### config.mk
export PLATFORM = asap7
export DESIGN_NAME = can_bit_destuff_flat
export DESIGN_NICKNAME = d
export VERILOG_FILES = /design/src/rtl/can_bit_destuff_if.sv /design/src/rtl/can_bit_destuff.sv /design/src/flat_wrapper.sv
export SDC_FILE = /design/constraint.sdc
export NUM_CORES = 1
export LEC_CHECK = 0
export BUFFER_PORTS_ARGS = -buffer_cell BUFx2_ASAP7_75t_R
export CAP_MARGIN = 20
export CELL_PAD_IN_SITES_DETAIL_PLACEMENT = 0
export CELL_PAD_IN_SITES_GLOBAL_PLACEMENT = 1
export CORE_ASPECT_RATIO = 0.6
export CORE_MARGIN = 1
export CORE_UTILIZATION = 43
export CORNER = BC
export CTS_CLUSTER_SIZE = 16
export DETAILED_ROUTE_END_ITERATION = 12
export HOLD_SLACK_MARGIN = 12.0
export PLACE_DENSITY = 0.76
export SKIP_CTS_REPAIR_TIMING = 1
export SLEW_MARGIN = 5
export SYNTH_ARGS = -nofsm -noshare
export SYNTH_HDL_FRONTEND = slang
export SYNTH_SLANG_ARGS = --single-unit
### constraint.sdc
# times in ps, capacitances in fF
create_clock -name clk -period 220 [get_ports clk]
set_input_delay 33 -clock clk [delete_from_list [all_inputs] [get_ports clk]]
set_output_delay 33 -clock clk [all_outputs]
set_load 1 [all_outputs]
### src/rtl/can_bit_destuff_if.sv
// Bus bundle between the sample logic and the CAN bit destuffer.
// master drives sampled bits and controls; slave is the destuffer.
interface can_bit_destuff_if;
  logic       sample_valid;
  logic       rx_bit;
  logic       stuff_en;
  logic       abort;
  logic       bit_out;
  logic       bit_valid;
  logic       stuff_drop;
  logic       stuff_err;
  logic       in_frame;
  logic [7:0] err_cnt;

  modport master (
    output sample_valid, rx_bit, stuff_en, abort,
    input  bit_out, bit_valid, stuff_drop, stuff_err, in_frame, err_cnt
  );

  modport slave (
    input  sample_valid, rx_bit, stuff_en, abort,
    output bit_out, bit_valid, stuff_drop, stuff_err, in_frame, err_cnt
  );
endinterface

### src/rtl/can_bit_destuff.sv
// CAN RX bit destuffer: removes stuff bits, flags stuff violations, detects bus idle.
// Optional saturating stuff-error counter enabled by defining DESTUFF_ERR_CNT_EN.
module can_bit_destuff #(
  parameter int RUN_LEN  = 5,
  parameter int IDLE_LEN = 11
) (
  input  logic               clk,
  input  logic               rst_n,
  can_bit_destuff_if.slave   bus
);

  localparam int RW = $clog2(IDLE_LEN + 1);
  localparam logic [RW-1:0] ZERO_W = RW'(0);
  localparam logic [RW-1:0] ONE_W  = RW'(1);
  localparam logic [RW-1:0] RUN_W  = RW'(RUN_LEN);
  localparam logic [RW-1:0] IDLE_W = RW'(IDLE_LEN);

  typedef enum logic [1:0] {
    IDLE  = 2'd0,
    RUN   = 2'd1,
    STUFF = 2'd2,
    ERR   = 2'd3
  } state_t;

  state_t        state_r;
  logic [RW-1:0] run_r;
  logic          last_r;
  logic          pass_r;
  logic          bit_out_r;
  logic          bit_valid_r;
  logic          stuff_drop_r;
  logic          stuff_err_r;
  logic          in_frame_r;

  logic [RW-1:0] run_inc_s;
  logic [RW-1:0] stuff_run_s;
  logic [RW-1:0] pass_run_s;
  logic [RW-1:0] ones_run_s;
  logic          err_hit_s;

  // Candidate run-counter values for each counting mode, plus the stuff-error condition
  always_comb begin
    run_inc_s   = (run_r >= IDLE_W) ? IDLE_W : run_r + ONE_W;
    // pass_r: previous sample was pass-through, so a stuffed run restarts at 1
    stuff_run_s = (!pass_r && (bus.rx_bit == last_r)) ? run_inc_s : ONE_W;
    pass_run_s  = bus.rx_bit ? (pass_r ? run_inc_s : ONE_W) : ZERO_W;
    ones_run_s  = bus.rx_bit ? run_inc_s : ZERO_W;
    err_hit_s   = !bus.abort && bus.sample_valid && (state_r == STUFF) &&
                  bus.stuff_en && (bus.rx_bit == last_r);
  end

  // Destuffing FSM with registered outputs
  always_ff @(posedge clk) begin
    if (!rst_n) begin
      state_r      <= IDLE;
      run_r        <= ZERO_W;
      last_r       <= 1'b1;
      pass_r       <= 1'b0;
      bit_out_r    <= 1'b1;
      bit_valid_r  <= 1'b0;
      stuff_drop_r <= 1'b0;
      stuff_err_r  <= 1'b0;
      in_frame_r   <= 1'b0;
    end else begin
      bit_valid_r  <= 1'b0;
      stuff_drop_r <= 1'b0;
      stuff_err_r  <= 1'b0;
      if (bus.abort) begin
        state_r    <= IDLE;
        run_r      <= ZERO_W;
        last_r     <= 1'b1;
        pass_r     <= 1'b0;
        in_frame_r <= 1'b0;
      end else if (bus.sample_valid) begin
        case (state_r)
          IDLE: begin
            if (!bus.rx_bit) begin
              state_r     <= RUN;
              run_r       <= ONE_W;
              last_r      <= 1'b0;
              pass_r      <= 1'b0;
              bit_out_r   <= 1'b0;
              bit_valid_r <= 1'b1;
              in_frame_r  <= 1'b1;
            end else begin
              state_r <= IDLE;
            end
          end
          RUN, STUFF: begin
            if ((state_r == STUFF) && bus.stuff_en) begin
              if (err_hit_s) begin
                stuff_err_r <= 1'b1;
                state_r     <= ERR;
                run_r       <= ZERO_W;
                in_frame_r  <= 1'b0;
              end else begin
                // Stuff bit is dropped but opens the next run
                stuff_drop_r <= 1'b1;
                last_r       <= bus.rx_bit;
                run_r        <= ONE_W;
                state_r      <= RUN;
                in_frame_r   <= 1'b1;
              end
            end else begin
              bit_valid_r <= 1'b1;
              bit_out_r   <= bus.rx_bit;
              last_r      <= bus.rx_bit;
              if (bus.stuff_en) begin
                pass_r     <= 1'b0;
                run_r      <= stuff_run_s;
                state_r    <= (stuff_run_s == RUN_W) ? STUFF : RUN;
                in_frame_r <= 1'b1;
              end else begin
                pass_r <= 1'b1;
                if (pass_run_s == IDLE_W) begin
                  state_r    <= IDLE;
                  run_r      <= ZERO_W;
                  last_r     <= 1'b1;
                  in_frame_r <= 1'b0;
                end else begin
                  state_r    <= RUN;
                  run_r      <= pass_run_s;
                  in_frame_r <= 1'b1;
                end
              end
            end
          end
          ERR: begin
            if (ones_run_s == IDLE_W) begin
              state_r <= IDLE;
              run_r   <= ZERO_W;
              last_r  <= 1'b1;
            end else begin
              state_r <= ERR;
              run_r   <= ones_run_s;
            end
            in_frame_r <= 1'b0;
          end
          default: begin
            state_r    <= IDLE;
            run_r      <= ZERO_W;
            last_r     <= 1'b1;
            in_frame_r <= 1'b0;
          end
        endcase
      end else begin
        state_r <= state_r;
      end
    end
  end

  assign bus.bit_out    = bit_out_r;
  assign bus.bit_valid  = bit_valid_r;
  assign bus.stuff_drop = stuff_drop_r;
  assign bus.stuff_err  = stuff_err_r;
  assign bus.in_frame   = in_frame_r;

`ifdef DESTUFF_ERR_CNT_EN
  logic [7:0] err_cnt_r;

  // Saturating stuff-error counter, cleared only by reset
  always_ff @(posedge clk) begin
    if (!rst_n) begin
      err_cnt_r <= 8'h00;
    end else if (err_hit_s && (err_cnt_r != 8'hFF)) begin
      err_cnt_r <= err_cnt_r + 8'h01;
    end else begin
      err_cnt_r <= err_cnt_r;
    end
  end

  assign bus.err_cnt = err_cnt_r;
`else
  assign bus.err_cnt = 8'h00;
`endif

endmodule

### src/flat_wrapper.sv
// flat-port wrapper written by rule: the top's interface ports become plain ports
module can_bit_destuff_flat 
#(
  parameter int RUN_LEN  = 5,
  parameter int IDLE_LEN = 11
)
  (clk, rst_n, bus_sample_valid, bus_rx_bit, bus_stuff_en, bus_abort, bus_bit_out, bus_bit_valid, bus_stuff_drop, bus_stuff_err, bus_in_frame, bus_err_cnt);
  can_bit_destuff_if bus_i ();
  input  logic clk;
  input  logic rst_n;
  input wire logic [$bits(bus_i.sample_valid)-1:0] bus_sample_valid;
  input wire logic [$bits(bus_i.rx_bit)-1:0] bus_rx_bit;
  input wire logic [$bits(bus_i.stuff_en)-1:0] bus_stuff_en;
  input wire logic [$bits(bus_i.abort)-1:0] bus_abort;
  output wire logic [$bits(bus_i.bit_out)-1:0] bus_bit_out;
  output wire logic [$bits(bus_i.bit_valid)-1:0] bus_bit_valid;
  output wire logic [$bits(bus_i.stuff_drop)-1:0] bus_stuff_drop;
  output wire logic [$bits(bus_i.stuff_err)-1:0] bus_stuff_err;
  output wire logic [$bits(bus_i.in_frame)-1:0] bus_in_frame;
  output wire logic [$bits(bus_i.err_cnt)-1:0] bus_err_cnt;
  assign bus_i.sample_valid = bus_sample_valid;
  assign bus_i.rx_bit = bus_rx_bit;
  assign bus_i.stuff_en = bus_stuff_en;
  assign bus_i.abort = bus_abort;
  assign bus_bit_out = bus_i.bit_out;
  assign bus_bit_valid = bus_i.bit_valid;
  assign bus_stuff_drop = bus_i.stuff_drop;
  assign bus_stuff_err = bus_i.stuff_err;
  assign bus_in_frame = bus_i.in_frame;
  assign bus_err_cnt = bus_i.err_cnt;
  can_bit_destuff #(.RUN_LEN(RUN_LEN), .IDLE_LEN(IDLE_LEN)) u_core (.clk(clk), .rst_n(rst_n), .bus(bus_i));
endmodule
# [Word level (Yosys, flattened, before mapping)]
# Cells that the tools add are included.
[word_totals] reg_bits=13 latch_bits=0 mem_bits_rw=0 mem_bits_ro=0 in_bits=6 output_inout_bits=13 word_cells=87 mem_count=0
[classes] addsub=1 n_mul=0 div=0 n_lt_le_gt_ge=1 n_eq_ne=11 shifts=0 n_mux=42 n_bitwise=5 reduce_logical=18
[op_table] cell="2-to-1 mux 4 bit" n=10
[op_table] cell="2-to-1 mux 1 bit" n=20
[op_table] cell="one-hot mux 4 bit (3 select lines)" n=1
[op_table] cell="2-to-1 mux 2 bit" n=5
[op_table] cell="equality test 4 bit, second input constant" n=2
[op_table] cell="AND reduction 4 bit" n=2
[op_table] cell="logical AND 1 bit" n=6
[op_table] cell="one-hot mux 1 bit (2 select lines)" n=3
[op_table] cell="one-hot mux 1 bit (3 select lines)" n=2
[op_table] cell="one-hot mux 2 bit (3 select lines)" n=1
[op_table] cell="NOT 1 bit" n=5
[op_table] cell="AND reduction 5 bit" n=1
[op_table] cell="OR reduction 5 bit" n=1
[op_table] cell="adder 4 x 1 -> 4 bit, second input constant" n=1
[op_table] cell="equality test 2 bit, second input constant" n=2
[op_table] cell="equality test 4 x 3 -> 1 bit, second input constant" n=1
[op_table] cell=">= comparator 4 bit, second input constant" n=1
[op_table] cell="!= test 2 bit, second input constant" n=2
[op_table] cell="OR reduction 2 bit" n=2
[op_table] cell="!= test 3 bit, second input constant" n=1
[op_table] cell="OR reduction 3 bit" n=1
[op_table] cell="equality test 2 x 1 -> 1 bit, second input constant" n=1
[op_table] cell="zero test 1 bit" n=2
[op_table] cell="zero test 2 bit" n=1
[op_table] cell="other kinds (4)" n=4

# [Longest topological paths before layout]
[logic_depth] word_depth=9 ltp_mapped=6 depth_no_buf=5

# [Worst setup path before layout]
# Ideal clock, no wire load.
[synth_timing] path_type="reg-to-reg" start="reg u_core.run_r[1]" end="reg u_core.run_r[1]" setup_ps=10.1 arrival_time_ps=153.0 required_time_ps=209.9 setup_slack_ps=57.0 path_stages_with_launch=7 path_buffers=1 synth_period_minus_slack_ps=163.0 cell_sequence="DFFHQNx1 BUFx6f XOR2x2 AO22x1 AO32x1 AO221x1 OA211x2"
[synth_between] elab_chain_cells=9 elab_cells_between_ends=14 classes_between="add/sub: 1; order compare: 1; eq/ne: 2; mux: 10"
[synth_rtl] element="from (decl)" line_no="can_bit_destuff.sv:26" source="logic [RW-1:0] run_r;"
[synth_rtl] element="from (signal assigned)" line_no="can_bit_destuff.sv:110" source="run_r <= stuff_run_s;"
[synth_rtl] element="from (signal assigned)" line_no="can_bit_destuff.sv:122" source="run_r <= pass_run_s;"
[synth_rtl] element="from (signal assigned)" line_no="can_bit_destuff.sv:135" source="run_r <= ones_run_s;"
[synth_rtl] element="adder 4 x 1 -> 4 bit or >= comparator 4 bit (tied branches)" line_no="can_bit_destuff.sv:43" source="run_inc_s = (run_r >= IDLE_W) ? IDLE_W : run_r + ONE_W;"
[synth_rtl] element="2-to-1 mux 4 bit (*)" line_no="can_bit_destuff.sv:43"
[synth_rtl] element="2-to-1 mux 4 bit (2 in a row)" line_no="can_bit_destuff.sv:46" source="pass_run_s = bus.rx_bit ? (pass_r ? run_inc_s : ONE_W) : ZERO_W;"
[synth_rtl] element="equality test 4 bit" line_no="can_bit_destuff.sv:115" source="if (pass_run_s == IDLE_W) begin"
[synth_rtl] element="2-to-1 mux 4 bit" line_no="can_bit_destuff.sv:115"
[synth_rtl] element="2-to-1 mux 4 bit" line_no="can_bit_destuff.sv:108" source="if (bus.stuff_en) begin"
[synth_rtl] element="2-to-1 mux 4 bit" line_no="can_bit_destuff.sv:90" source="if ((state_r == STUFF) && bus.stuff_en) begin"
[synth_rtl] element="one-hot mux 4 bit (3 select lines) (*)" line_no="can_bit_destuff.sv:75" source="case (state_r)"
# Every way passes the cells marked *; elsewhere a longest branch is shown, timed or not.
# A chain may end at the register's enable or synchronous reset.

# [Worst setup path after layout]
[layout_timing] start="reg u_core.state_r[1]" end="reg u_core.last_r"
[layout_between] elab_chain_cells=6 elab_cells_between_ends=15 classes_between="eq/ne: 6; mux: 2; reduce/logical: 7"
[layout_rtl] element="from (decl)" line_no="can_bit_destuff.sv:25" source="state_t state_r;"
[layout_rtl] element="from (signal assigned)" line_no="can_bit_destuff.sv:111" source="state_r <= (stuff_run_s == RUN_W) ? STUFF : RUN;"
[layout_rtl] element="from (signal assigned)" line_no="can_bit_destuff.sv:147" source="state_r <= state_r;"
[layout_rtl] element="equality test 2 bit" line_no="can_bit_destuff.sv:48, can_bit_destuff.sv:75, can_bit_destuff.sv:90"
[layout_rtl] element="logical AND 1 bit (2 in a row)" line_no="can_bit_destuff.sv:48" source="err_hit_s = !bus.abort && bus.sample_valid && (state_r == STUFF) &&"
[layout_rtl] element="logical AND 1 bit" line_no="can_bit_destuff.sv:49" source="bus.stuff_en && (bus.rx_bit == last_r);"
[layout_rtl] element="!= test 3 bit (no source line)"
[layout_rtl] element="AND reduction 4 bit (no source line)"
[layout_rtl] element="to (signal assigned)" line_no="can_bit_destuff.sv:99" source="last_r <= bus.rx_bit;"
[layout_rtl] element="to (signal assigned)" line_no="can_bit_destuff.sv:107" source="last_r <= bus.rx_bit;"
[layout_rtl] element="to (decl)" line_no="can_bit_destuff.sv:27" source="logic last_r;"
# Several ways; a longest one is shown, not always the timed one.

==> results.toml <==
[die]
num_io_pins = 19
core_region_area_um2 = 32.7
die_height_um = 6.57
rows = 16
initial_utilization_pct = 45.8
dieArea_um2 = 63.1
dieWidth_um = 9.61

[sta]
setup_tns_ps = 0
rsz0062_at_grt = "false"
hold_violations = 0
worst_pin_slew_ps = 60.9
fmax_mhz = 5480
skew_ps = 2.73
holdWs_ps = 16.0
setup_violations = 0
finalCriticalPeriod_ps = 183
period_share_pct = 83.0
slew_viol_final = 0
max_slew_margin_pct = 81.0

[cts]
clock_sinks = 13
cts_tree = "done"
cts.htree.levels = 1
cts_max_path_buffers = 2
clock_latency_ps = 32
root_buffer = "BUFx2"
numCtsBuffers = 3
clkSlewWorstSetupHoldPaths_ps = 19

[pwr]
p_total_uw = 196
internal_power_uw = 137
p_sw_share_pct = 30.1
clockPowerShare_pct = 28.2
p_leak_uw = 0.00915
pwr-share-comb_pct = 22.8
p_switching_uw = 59.2
pwr-share-seq_pct = 49.0
peakVddDrop_uv = 2230
p_per_area_mw_per_mm2 = 12400

[layout]
final_util_pct = 48.3
drive_above_1_share_pct = 29.4
stdcell_count = 168
nNetsFinal = 143
area_delta_synth_final_pct = 5.66
insertedDiodeCount = 0
nFillCells = 172

[drt]
route.detailed.drc = 0
drt_iter0_drc = 50
wl_per_cell_um = 1.71
routed_wl_um = 288
via_per_inst = 6.70
ant_nets = 0
num_vias = 1125
first_pass_iters = 4

[flow_run]
max_cap_viol_count = 0

[synthesis]
synthCells = 130
ys_seq_area_share_pct = 25.4
synth_area_um2 = 14.9
synth_cell_types = 30
ys_ff_latch = 13
ys_warn_count = 1
avgSynthCellArea_um2 = 0.115

[setup_path]
cp.required_ps = 245
worstSetupPathType = "reg2reg"
crit_path_max_fanout = 9
rrSetupSlack_ps = 37
start_kind = "register"
critical_path_arrival_ps = 208
worst_setup_path_end_kind = "register"

[grt]
grt_overflow = 0
grt_pass1_wl_um = 477
grt_pass1_vias = 1001
grt_start_max_net_pins = 14
grt_usage_pct = 6.24

[min_path]
hold_class = "in2reg"

[place]
place_hpwl_um = 225
numPortBuffers = 10
gp_congestion = 0.530
dp_cells = 164

[status]
status = "finished clean"
layer usage:
layer  vias up  GRT usage [%]  routed length, µm
M4          10           3.66                 48
M7           -              0                  0
M5           0           2.63                  8
M6           0              0                  0
M1         448              -                  -
M3          99           9.54                114
M2         568           15.2                115
stage by stage:
step           area, µm²  worst slack [ps]
3_3_place_gp        15.5              36.9
2_1_floorplan       15.3              57.0
3_5_place_dp        15.5              35.6
4_1_cts             15.8              40.2
5_1_grt             15.8              33.4
6_report            15.8              37.4
worst max-delay path, cell delays in order, from the launching register on:
cell	delay (ps)
DFFHQNx1	61
INVx1	23
AND3x1	31
AND4x1	27
OR3x1	13
AO221x1	18
sequential cells by signal, indices dropped and copies added (netlist names):
register,cells
u_core.bus.bit_valid,1
u_core.state_r,2
u_core.bus.stuff_err,1
u_core.bus.stuff_drop,1
u_core.bus.in_frame,1
u_core.bus.bit_out,1
u_core.run_r,4
u_core.last_r,1
u_core.pass_r,1
cell type report:
| cell class | instances | area [µm²] | share of cell area, % |
|---|---|---|---|
| clock buffer | 4 | 0.292 | 1.85 |
| inverter | 18 | 0.787 | 4.99 |
| multi-input combinational | 82 | 8.82 | 55.9 |
| sequential | 13 | 3.79 | 24.0 |
| tap | 32 | 0.933 | 5.91 |
| tie | 8 | 0.350 | 2.22 |
| timing repair buffer | 11 | 0.816 | 5.17 |
logic make-up (layout without fill, tap and decap cells):
group	Yosys count	after routing	share of synthesized area, %
other cells	1	8	0.293
simple gates	39	39	24.5
flops	13	13	25.4
xor+xnor	4	4	4.29
buf+inv	34	33	15.3
compound gates	39	39	30.2
synth_stat cells:
cell / n / area share, %
INVx1: 18 / 5.3
DFFHQNx1: 13 / 25
AO21x1: 10 / 5.9
BUFx2: 9 / 4.4
AND2x2: 6 / 3.5
AND3x1: 6 / 3.5
NAND2x1: 6 / 3.5
OA21x2: 6 / 4.1
AO221x1: 5 / 4.9
AOI21x1: 5 / 3.9
OR4x1: 5 / 3.4
BUFx6f: 4 / 3.9
NOR2x1: 4 / 2.3
OA211x2: 4 / 3.1
OR3x1: 4 / 2.3
AND4x1: 3 / 2.0
BUFx3: 3 / 1.8
OAI21x1: 3 / 2.3
AOI211x1: 2 / 2.3
OR2x2: 2 / 1.2
XNOR2x2: 2 / 2.1
XOR2x2: 2 / 2.1
AO21x2: 1 / 0.68
AO22x1: 1 / 0.88
AO32x1: 1 / 0.78
AOI221x1: 1 / 1.4
NAND2x2: 1 / 0.98
OR3x4: 1 / 0.88
OR5x1: 1 / 0.78
TIELOx1: 1 / 0.29
path summary, 6_finish.rpt:
check | cells past startpoint | to | from
worst max-delay path | 5 | u_core.last_r$_SDFFE_PP1P_ | u_core.state_r[1]$_SDFFE_PP0P_
worst min-delay path | 2 | u_core.bus.stuff_err$_SDFF_PP0_ | rst_n
worst max register to register | 5 | u_core.last_r$_SDFFE_PP1P_ | u_core.state_r[1]$_SDFFE_PP0P_
worst min register to register | 2 | u_core.bus.bit_out$_SDFFE_PN1P_ | u_core.bus.bit_out$_SDFFE_PN1P_
placed cells by master, fill, tap and decap left out, drive strengths merged, types with 2 or more instances in the layout:
cell,Yosys,layout
AND2,6,6
AND3,6,6
AND4,3,3
AO21,11,11
AO221,5,5
AOI21,5,5
AOI211,2,2
BUF,16,15
DFFHQN,13,13
INV,18,18
NAND2,7,7
NOR2,4,4
OA21,6,6
OA211,4,4
OAI21,3,3
OR2,2,2
OR3,5,5
OR4,5,5
TIELO,1,8
XNOR2,2,2
XOR2,2,2
power groups by stage:
stage,Sequential [µW],Combinational (µW),Clock (µW)
6_report,96.1,44.7,55.4
5_1_grt,96.2,46.7,59.4
4_1_cts,96.1,44.2,57.1
3_5_place_dp,99.4,44.1,0
3_3_place_gp,99.5,44.6,0
2_1_floorplan,96.7,44.7,0
(Power assumes the default switching activity.)
